<file path="config.mk">
export PLATFORM = asap7
export DESIGN_NAME = ula_seq
export DESIGN_NICKNAME = d
export VERILOG_FILES = /design/src/rtl/ula_seq.sv
export SDC_FILE = /design/constraint.sdc
export NUM_CORES = 1
export LEC_CHECK = 0
export ABC_AREA = 1
export ABC_CLOCK_PERIOD_IN_PS = 1300
export CORE_MARGIN = 3
export CORE_UTILIZATION = 45
export CORNER = TC
export DETAILED_ROUTE_END_ITERATION = 8
export DONT_BUFFER_PORTS = 1
export PLACE_DENSITY_LB_ADDON = 0.15
export SETUP_SLACK_MARGIN = 10.0
export SYNTH_ARGS = -nofsm -noshare
export SYNTH_HDL_FRONTEND = slang
export SYNTH_SLANG_ARGS = --single-unit
</file>
<file path="constraint.sdc">
# times in ps, capacitances in fF
create_clock -name clk -period 1300 [get_ports clk]
set_input_delay 0 -clock clk [delete_from_list [all_inputs] [get_ports clk]]
set_output_delay 0 -clock clk [all_outputs]
set_load 2 [all_outputs]
</file>
<file path="src/rtl/ula_seq.sv">
// ula_seq: valid/ready sequencing controller around a 32-bit ULA.
// Single-step ops (AND/OR/ADD/AND-NOT-B/OR-NOT-B/SUB/SLT) take one ULA cycle.
// Opcode 011 is a 32-iteration shift-and-add multiply (low 32 bits) on the same ULA.
// Build option: ULA_SEQ_MUL_EN enables the multiply. Without it, opcode 011
// returns y=0, zero=1, err=1 after one cycle.
module ula_seq (
   input  logic        clk,
   input  logic        reset,
   input  logic        in_valid,
   output logic        in_ready,
   input  logic [31:0] in_a,
   input  logic [31:0] in_b,
   input  logic [2:0]  in_op,
   output logic        out_valid,
   input  logic        out_ready,
   output logic [31:0] out_y,
   output logic        out_zero,
   output logic        out_err,
   output logic        busy
);

   localparam logic [2:0] OP_ADD = 3'b010;
   localparam logic [2:0] OP_MUL = 3'b011;

   typedef enum logic [1:0] {
      S_IDLE,
      S_EXEC,
`ifdef ULA_SEQ_MUL_EN
      S_MUL,
`endif
      S_DONE
   } state_t;

   state_t      state, state_n;

   logic [31:0] a_q, b_q;
   logic [2:0]  op_q;
   logic [31:0] y_q;
   logic        zero_q, err_q;

   logic [2:0]  ula_f;
   logic [31:0] ula_a, ula_b, ula_bb, ula_sum, ula_y;

`ifdef ULA_SEQ_MUL_EN
   logic [31:0] acc, mcand, mplr, acc_n;
   logic [4:0]  cnt;
`endif

   // ULA: f[2] inverts B and injects carry-in, f[1:0] selects AND/OR/SUM/SLT
   always_comb begin
      ula_bb  = ula_f[2] ? ~ula_b : ula_b;
      ula_sum = ula_a + ula_bb + {31'b0, ula_f[2]};
      case (ula_f[1:0])
         2'b00:   ula_y = ula_a & ula_bb;
         2'b01:   ula_y = ula_a | ula_bb;
         2'b10:   ula_y = ula_sum;
         default: ula_y = {31'b0, ula_sum[31]};
      endcase
   end

   // ULA operand/function select: captured request in EXEC, accumulate step in MUL
   always_comb begin
      ula_a = a_q;
      ula_b = b_q;
      ula_f = op_q;
`ifdef ULA_SEQ_MUL_EN
      if (state == S_MUL) begin
         ula_a = acc;
         ula_b = mcand;
         ula_f = OP_ADD;
      end
      acc_n = mplr[0] ? ula_y : acc;
`endif
   end

   // State register
   always_ff @(posedge clk) begin
      if (reset) state <= S_IDLE;
      else       state <= state_n;
   end

   // Next-state and handshake outputs
   always_comb begin
      state_n   = state;
      in_ready  = 1'b0;
      out_valid = 1'b0;
      busy      = 1'b1;
      case (state)
         S_IDLE: begin
            in_ready = 1'b1;
            busy     = 1'b0;
            if (in_valid) begin
`ifdef ULA_SEQ_MUL_EN
               state_n = (in_op == OP_MUL) ? S_MUL : S_EXEC;
`else
               state_n = S_EXEC;
`endif
            end
         end
         S_EXEC: state_n = S_DONE;
`ifdef ULA_SEQ_MUL_EN
         S_MUL: if (cnt == 5'd31) state_n = S_DONE;
`endif
         S_DONE: begin
            out_valid = 1'b1;
            if (out_ready) state_n = S_IDLE;
         end
         default: state_n = S_IDLE;
      endcase
   end

   // Datapath: request capture, single-step result, multiply iterations
   always_ff @(posedge clk) begin
      if (reset) begin
         a_q    <= '0;
         b_q    <= '0;
         op_q   <= '0;
         y_q    <= '0;
         zero_q <= 1'b0;
         err_q  <= 1'b0;
`ifdef ULA_SEQ_MUL_EN
         acc    <= '0;
         mcand  <= '0;
         mplr   <= '0;
         cnt    <= '0;
`endif
      end else begin
         case (state)
            S_IDLE: begin
               if (in_valid) begin
                  a_q   <= in_a;
                  b_q   <= in_b;
                  op_q  <= in_op;
`ifdef ULA_SEQ_MUL_EN
                  acc   <= '0;
                  mcand <= in_a;
                  mplr  <= in_b;
                  cnt   <= '0;
`endif
               end
            end
            S_EXEC: begin
`ifndef ULA_SEQ_MUL_EN
               if (op_q == OP_MUL) begin
                  y_q    <= '0;
                  zero_q <= 1'b1;
                  err_q  <= 1'b1;
               end else
`endif
               begin
                  y_q    <= ula_y;
                  zero_q <= (ula_y == '0);
                  err_q  <= 1'b0;
               end
            end
`ifdef ULA_SEQ_MUL_EN
            S_MUL: begin
               acc   <= acc_n;
               mcand <= mcand << 1;
               mplr  <= mplr >> 1;
               cnt   <= cnt + 5'd1;
               // last iteration lands straight in the result register
               if (cnt == 5'd31) begin
                  y_q    <= acc_n;
                  zero_q <= (acc_n == '0);
                  err_q  <= 1'b0;
               end
            end
`endif
            default: ;
         endcase
      end
   end

   assign out_y    = y_q;
   assign out_zero = zero_q;
   assign out_err  = err_q;

endmodule

</file>
# Word level (Yosys, flattened, before mapping)
# Index checks and enable logic that the tools add are counted.
[word_totals]
output_inout_bits = 37
word_cells = 35
inputBits = 71
regBits = 103
[classes]
eq_ne = 7
add_sub_neg = 2
n_reduce_logical = 5
mux = 11
n_bitwise = 3
[op_table]
columns = ["op", "count"]
rows = [
  ["32-bit one-hot mux with 3 select lines", 1],
  ["32-bit 2-to-1 mux", 2],
  ["32-bit by 1-bit adder with 32-bit output", 1],
  ["32-bit adder", 1],
  ["32-bit AND", 1],
  ["32-bit logical NOT", 1],
  ["32-bit NOT", 1],
  ["32-bit OR", 1],
  ["2-bit one-hot mux with 3 select lines", 1],
  ["1-bit 2-to-1 mux", 5],
  ["2-bit by 1-bit equality test with 1-bit output, second input constant", 2],
  ["2-bit equality test, second input constant", 2],
  ["2-bit logical NOT", 2],
  ["2-bit 2-to-1 mux", 2],
  ["2-bit inequality test, second input constant", 2],
  ["2-bit AND reduction", 2],
  ["3-bit by 2-bit equality test with 1-bit output, second input constant", 1],
]

# Depth between registers and ports, before layout
# Gate-level depths: netlist (run 1).
[logic_depth]
depth_word = 7
ltp_mapped = 19
ltp_nobuf = 17

# Least setup slack after synthesis (run 1)
# Ideal clock, no wire load.
[synth_timing]
path_type = "reg-to-reg"
start = "reg op_q[2]"
end = "reg zero_q (netlist: out_zero)"
required_time_ps = 1279.4
stages_incl_launch_ff = 18
t_arrival_ps = 402.5
n_path_buf = 2
synth_period_minus_slack_ps = 423.1
setup_slack_ps = 876.9
setup_time_ps = 20.6
path_cell_list = "DFFHQNx1 > BUFx12f > BUFx4f > XNOR2x2 > FAx1 > NAND3x1 > AOI21x1 > AOI21x1 > OAI21x1 > NAND2x1 > NAND2x1 > AND2x2 > OAI21x1 > NOR2x1 > NAND2x1 > NOR2x1 > NAND3x1 > AOI21x1"
[synth_between]
elab_chain_cells = 6
elab_cells_between_ends = 9
classes_between = "add/sub: 2; eq/ne: 1; mux: 3; bitwise: 2; reduce/logical: 1"
[synth_lines]
columns = ["element", "line_no", "source"]
rows = [
  ["start: declaration", "37", "logic [2:0] op_q;"],
  ["start signal: assignment", "133", "op_q <= in_op;"],
  ["32-bit 2-to-1 mux", "51", "ula_bb = ula_f[2] ? ~ula_b : ula_b;"],
  ["32-bit adder", "52", "ula_sum = ula_a + ula_bb + {31'b0, ula_f[2]};"],
  ["32-bit by 1-bit adder with 32-bit output", "52", ""],
  ["32-bit one-hot mux with 3 select lines", "53", "case (ula_f[1:0])"],
  ["32-bit logical NOT", "152", "zero_q <= (ula_y == '0);"],
  ["1-bit 2-to-1 mux (*)", "144", "if (op_q == OP_MUL) begin"],
  ["end signal: assignment", "152", ""],
  ["end: declaration", "39", "logic zero_q, err_q;"],
]
# Mark *: on every way between the ends. The rest lies on a longest branch, timed or not.
# A chain may end at the register's enable or synchronous reset.

# Worst setup path in the final report (run 1)
# Same ends and word-level chain as after synthesis.

==> results of run 1 <==
layout make-up:
class	instances	area, µm²
Fill cell	1545	121
Multi-Input combinational cell	784	86.3
Sequential cell	103	30.0
Timing Repair Buffer	354	26.0
Inverter	152	6.75
Tap cell	122	3.56
Clock inverter	7	1.82
Clock buffer	9	0.919
flip-flops by register name (all words and copies together), names as in the netlist:
signal,cells
state,2
op_q,3
out_y,32
out_zero,1
a_q,32
b_q,32
out_err,1
per-stage QoR:
step | worst slack, ps | util [%] | cell area (µm²)
final | 707 | 56.2 | 155
after global routing | 682 | 56.2 | 155
after CTS | 718 | 53.2 | 147
after detailed placement | 725 | 45.9 | 127
after global placement | 727 | 45.9 | 127
after floorplan | 877 | - | 128
worst max-delay path by stage:
stage,cells past startpoint,endpoint,start,slack (ps)
6_report,18,out_zero,op_q[2],707
2_1_floorplan,17,out_zero,op_q[2],877
5_1_grt,18,out_zero,op_q[2],682
3_5_place_dp,17,out_zero,op_q[2],725
4_1_cts,17,out_zero,op_q[2],718
3_3_place_gp,17,out_zero,op_q[2],727
power by group:
part	internal (µW)	switching (µW)
Sequential	104	9.16
Combinational	77.9	96.4
Clock	18.3	41.8
Total	200	147
routing by layer:
layer  global-route usage [%]  wire length, µm
M2                       17.0             1380
M3                       12.9             1430
M4                       2.59              257
M5                       1.76               94
M6                          0                0
M7                          0                0
cells by family (layout without fill, tap and decap cells):
group,count (synthesis),in the layout
AO/OA/AOI/OAI,397,397
AND/OR/NAND/NOR,299,299
buffers and inverters,200,522
flip-flops,103,103
XOR/XNOR,86,86
adder cells (fa/ha/maj),2,2
worst max-delay path, delay by kind of cell, from the launching register on:
kind | cells | cell delay [ps]
and+or+nand+nor | 11 | 223
AOI/OAI and AO/OA | 4 | 54
DFF | 1 | 120
buffers and inverters | 2 | 84
xor gates and xnor gates | 1 | 52
cells in the final DEF, fill, tap and decap left out, types with 3 or more instances in the layout:
master,synthesis,final
XOR2x2,53,53
OR2x2,4,4
AND3x1,4,4
NOR3x1,3,3
OA211x2,28,28
DFFHQNx1,103,102
XOR2x1,4,4
INVx2,4,5
BUFx2,38,348
AOI21x1,110,110
OR3x1,3,3
NOR2x1,107,107
BUFx4,0,9
BUFx3,3,5
AO21x1,33,33
INVx1,148,146
AND2x2,19,19
NAND3x1,5,5
NOR2x2,10,10
XNOR2x2,17,17
OA21x2,147,147
NAND2x1,122,122
NAND2x2,22,22
OAI21x1,75,75
XNOR2x1,12,12
==> impl_metrics.json, run 1 <==
{
  "status": "finished clean",
  "post-cts-setup-buffers": 0,
  "num-nets-final": 1476,
  "first_pass_iters": 4,
  "worst_slew_pin_slew_ps": 244,
  "synthAdderAreaFrac_pct": 0.263,
  "htree_levels": 3,
  "path_class": "reg2reg",
  "synthTopCellsByArea": "DFFHQNx1 (24%), OA21x2 (12%), AOI21x1 (10%), NAND2x1 (8.4%), NOR2x1 (7.3%)",
  "worst_setup_path_end_kind": "flip-flop",
  "cts_root_buf": "BUFx4",
  "grt-ovfl-total": 0,
  "min_period_ps": 593,
  "areaGrowthSynthToFinish_pct": 21.7,
  "place_inst": 1166,
  "die_y_um": 22.8,
  "cts_buffers": 9,
  "finalCritPeriodShare_pct": 45.6,
  "grtUsageTotal_pct": 7.02,
  "synth_area_leader_cell": "DFFHQNx1",
  "max-cap-violations": 0,
  "rsz0062_at_grt": "false",
  "power_density_mw_per_mm2": 2240,
  "ant_nets": 0,
  "r2r_slack_ps": 707,
  "holdWs_ps": 9.42,
  "grt_max_degree": 57,
  "synthXorXnorAreaFrac_pct": 11.0,
  "r2r_start": "op_q[2]",
  "hold_class": "in2reg",
  "first_iter_violations": 97,
  "crit_top_cell": "NAND2x1",
  "worstPathMaxFanout": 38,
  "n_antenna_cell": 0,
  "synth.most_common_cell": "INVx1",
  "globalplace.congestion": 0.577,
  "ys.warnings.count": 1,
  "synthSimpleGateAreaFrac_pct": 22.4,
  "ys_async_sr_fraction_pct": 0,
  "cp.arrival_ps": 653,
  "num_rows": 61,
  "clock_latency_ps": 74,
  "ioPinCount": 108,
  "slowest_stage": "DFFHQNx2",
  "cp_cell_sequence": "BUFx3, XNOR2x1, NAND2x1, NAND2x1, NOR2x1, NAND2x1, NOR2x2, NAND2x2, INVx2, OAI21x1, AOI21x1, OAI21x1, NAND2x1, NOR2x1, NAND2x1, NOR2x1, NAND3x1, AOI21x1",
  "ys_types": 33,
  "synth_common_cells": "INVx1 (148), OA21x2 (147), NAND2x1 (122)",
  "min_from": "in_a[7]",
  "synth-seq-cells": 103,
  "clock_sinks": 103,
  "avgRoutedWirePerCell_um": 2.07,
  "clk_pin_slew_ps": 41,
  "hold_buffers": 237,
  "vias_per_cell": 6.58,
  "setup_viol_count_final": 0,
  "synth_comb_area_leader": "compound AO/OA/AOI/OAI gates",
  "core_um2": 277,
  "hold_viol_final": 0,
  "yosysSeqAreaShare_pct": 23.5,
  "final-max-slew-violation-count": 0,
  "synth_cells": 1087,
  "yosysTopAreaCellShare_pct": 23.5,
  "min_to": "a_q[7]",
  "worstRegToRegCells": 18,
  "dp_hpwl_um": 2340,
  "required_ps": 1360,
  "netlist_area_um2": 128,
  "synth_nets": 1159,
  "wl_um": 3160,
  "setup-tns-final_ps": 0,
  "fp.dieArea_um2": 522,
  "peakVddDrop_uv": 722,
  "grt_pass1_wl_um": 4750,
  "max_stage_delay_ps": 120,
  "r2r_end": "out_zero",
  "synth_compound_area_share_pct": 33.9,
  "avgSynthCellArea_um2": 0.117,
  "fmax_ghz": 1.69,
  "drc": 0,
  "slew_headroom_pct": 23.8,
  "ys.flop_type": "DFFHQNx1",
  "grt_pass1_vias": 8876,
  "cts_tree": "built",
  "initial_core_util_pct": 46.1,
  "clock_skew_ps": 6.81,
  "drive_above_1_share_pct": 48.2,
  "final_cells": 1531,
  "port_buffers": 0,
  "start_kind": "flip-flop",
  "holdPathStages": 6,
  "cts_buffer_depth": 2,
  "leakagePower_uw": 0.135,
  "power_uw": 347,
  "via_count": 10100,
  "die_w_um": 22.8
}
Note: power is estimated with default switching activity, not from simulation.
==> run 2: changes to the inputs <==
Settings changed: ABC_CLOCK_PERIOD_IN_PS 1300 to 523.
Clock period 1300 ps to 523 ps, I/O delays scaled along.
==> run 2 against run 1 <==
Count of clock-buffer cells in the layout is the same. Fmax increased by 22%. Worst setup slack got worse by 670 ps. Clock power up 130%. Sequential cell count unchanged. Routed wire length is 1.0% higher. Critical path depth unchanged. Register-to-register slack worse by 670 ps. First-iteration DRC count rose by 23%. Critical path type unchanged.
==> impl_metrics.json, run 2 (synthesis results as in run 1) <==
{
  "dp_hpwl_um": 2370,
  "path_buf_inv": 2,
  "grt_max_degree": 57,
  "preCtsSetupSlack_ps": 53.1,
  "grt-ovfl-total": 0,
  "initial_core_util_pct": 46.1,
  "post-cts-setup-buffers": 0,
  "start_kind": "flip-flop",
  "max-cap-violations": 0,
  "status": "finished clean",
  "port_buffers": 0,
  "setup-tns-final_ps": 0,
  "comb_power_share_pct": 51.6,
  "die_w_um": 22.8,
  "min_period_ps": 487,
  "final_common_cell": "BUFx2",
  "layout_setup_ws_ps": 35.7,
  "first_pass_iters": 4,
  "first_iter_violations": 119,
  "rsz0062_at_grt": "false",
  "path_depth": 18,
  "worstRegToRegCells": 18,
  "drive_above_1_share_pct": 48.4,
  "core_um2": 277,
  "p_int_uw": 495,
  "r2r_end": "out_zero",
  "cts_root_buf": "BUFx4",
  "endpoint": "out_zero",
  "avgRoutedWirePerCell_um": 2.08,
  "htree_levels": 3,
  "n_antenna_cell": 0,
  "wl_um": 3200,
  "hold_viol_final": 0,
  "ant_nets": 0,
  "required_ps": 585,
  "cp_cell_sequence": "BUFx24, XNOR2x1, NAND2x2, NAND2x1, NOR2x1, NAND2x1, NOR2x2, NAND2x2, INVx2, OAI21x1, AOI21x1, OAI21x1, NAND2x1, NOR2x1, NAND2x1, NOR2x1, NAND3x1, AOI21x1",
  "cts_buffer_depth": 2,
  "finalCritPeriodShare_pct": 93.2,
  "power_density_mw_per_mm2": 5500,
  "die_y_um": 22.8,
  "clock_skew_ps": 6.18,
  "cts_tree": "built",
  "worst_slew_pin_slew_ps": 218,
  "power_frac_seq_pct": 32.4,
  "globalplace.congestion": 0.589,
  "max_stage_delay_ps": 80,
  "crit_path_start": "op_q[2]",
  "slowest_stage": "DFFHQNx2",
  "hold_class": "in2reg",
  "grt_pass1_vias": 8958,
  "leakagePower_uw": 0.136,
  "grtUsageTotal_pct": 7.10,
  "clock_latency_ps": 73,
  "clkPwrFrac_pct": 16.0,
  "worstPathMaxFanout": 36,
  "r2r_slack_ps": 36,
  "final-max-slew-violation-count": 0,
  "cp.arrival_ps": 550,
  "ioPinCount": 108,
  "p_sw_share_pct": 42.1,
  "worst_setup_path_end_kind": "flip-flop",
  "holdPathStages": 6,
  "slew_headroom_pct": 31.8,
  "fp.dieArea_um2": 522,
  "power.switching_uw": 359,
  "final_cell_mix": "BUFx2 (347), OA21x2 (147), INVx1 (146)",
  "areaGrowthSynthToFinish_pct": 21.7,
  "vias_per_cell": 6.49,
  "num_rows": 61,
  "via_count": 9968,
  "grt_pass1_wl_um": 4760,
  "drc": 0,
  "cts_buffers": 9,
  "crit_top_cell": "NAND2x1",
  "clock_sinks": 103,
  "critPathTopFamily": "simple AND/OR/NAND/NOR gates",
  "r2r_start": "op_q[2]",
  "path_class": "reg2reg",
  "clk_pin_slew_ps": 35,
  "setup_viol_count_final": 0,
  "num-nets-final": 1481,
  "fmax_ghz": 2.05,
  "peakVddDrop_uv": 1630
}
==> run 2: timing repair <==
item / CTS / global route
setup endpoints to repair: 0 / 0
hold buffers: 240 / 108
endpoints found under the hold margin: 84 / 36
==> run 2: worst min path at each step <==
stage / slack [ps] / to / startpoint
5_1_grt: 6 / state[0] / in_valid
4_1_cts: -40 / b_q[27] / in_b[27]
3_5_place_dp: 4 / state[0] / in_valid
3_3_place_gp: 4 / state[0] / in_valid
6_report: 9 / state[0] / in_valid
2_1_floorplan: 3 / state[0] / in_valid
==> run 2: power by group through the flow <==
stage | Combinational, µW | Clock (µW) | Sequential [µW]
2_1_floorplan | 354 | 0 | 284
3_3_place_gp | 380 | 0 | 287
3_5_place_dp | 382 | 0 | 287
4_1_cts | 424 | 138 | 277
5_1_grt | 463 | 144 | 278
6_report | 440 | 137 | 277
==> run 2: metrics by stage <==
stage                     utilization, %  cell area (µm²)  cells  power (µW)  hold WS, ps
after global placement              46.3              128   1172         667         3.57
final                               56.2              155   1536         854         8.86
after detailed placement            46.3              128   1172         669         4.14
after global routing                56.2              155   1536         886         5.75
after floorplan                        -              128   1087         639         2.57
after CTS                           53.3              147   1428         839        -39.8
==> run 2: cell type report <==
class / instances / area, µm²
inverter: 152 / 6.75
clock inverter: 7 / 0.802
fill: 1596 / 121
clock buffer: 9 / 0.919
tap: 122 / 3.56
timing repair buffer: 359 / 27.0
multi-input combinational: 784 / 86.3
sequential: 103 / 30.0
==> run 2: layer usage <==
layer	track usage, %	routed length [µm]	vias to the layer above
M1	-	-	4130
M2	17.0	1380	5407
M3	13.1	1440	374
M4	2.42	271	57
M5	2.11	114	0
M6	0	0	0
M7	0	0	-
==> run 2: worst min-delay path: stages <==
cell,delay (ps)
BUFx2,15
BUFx2,19
BUFx2,18
AND3x1,14
BUFx2,17
BUFx2,17
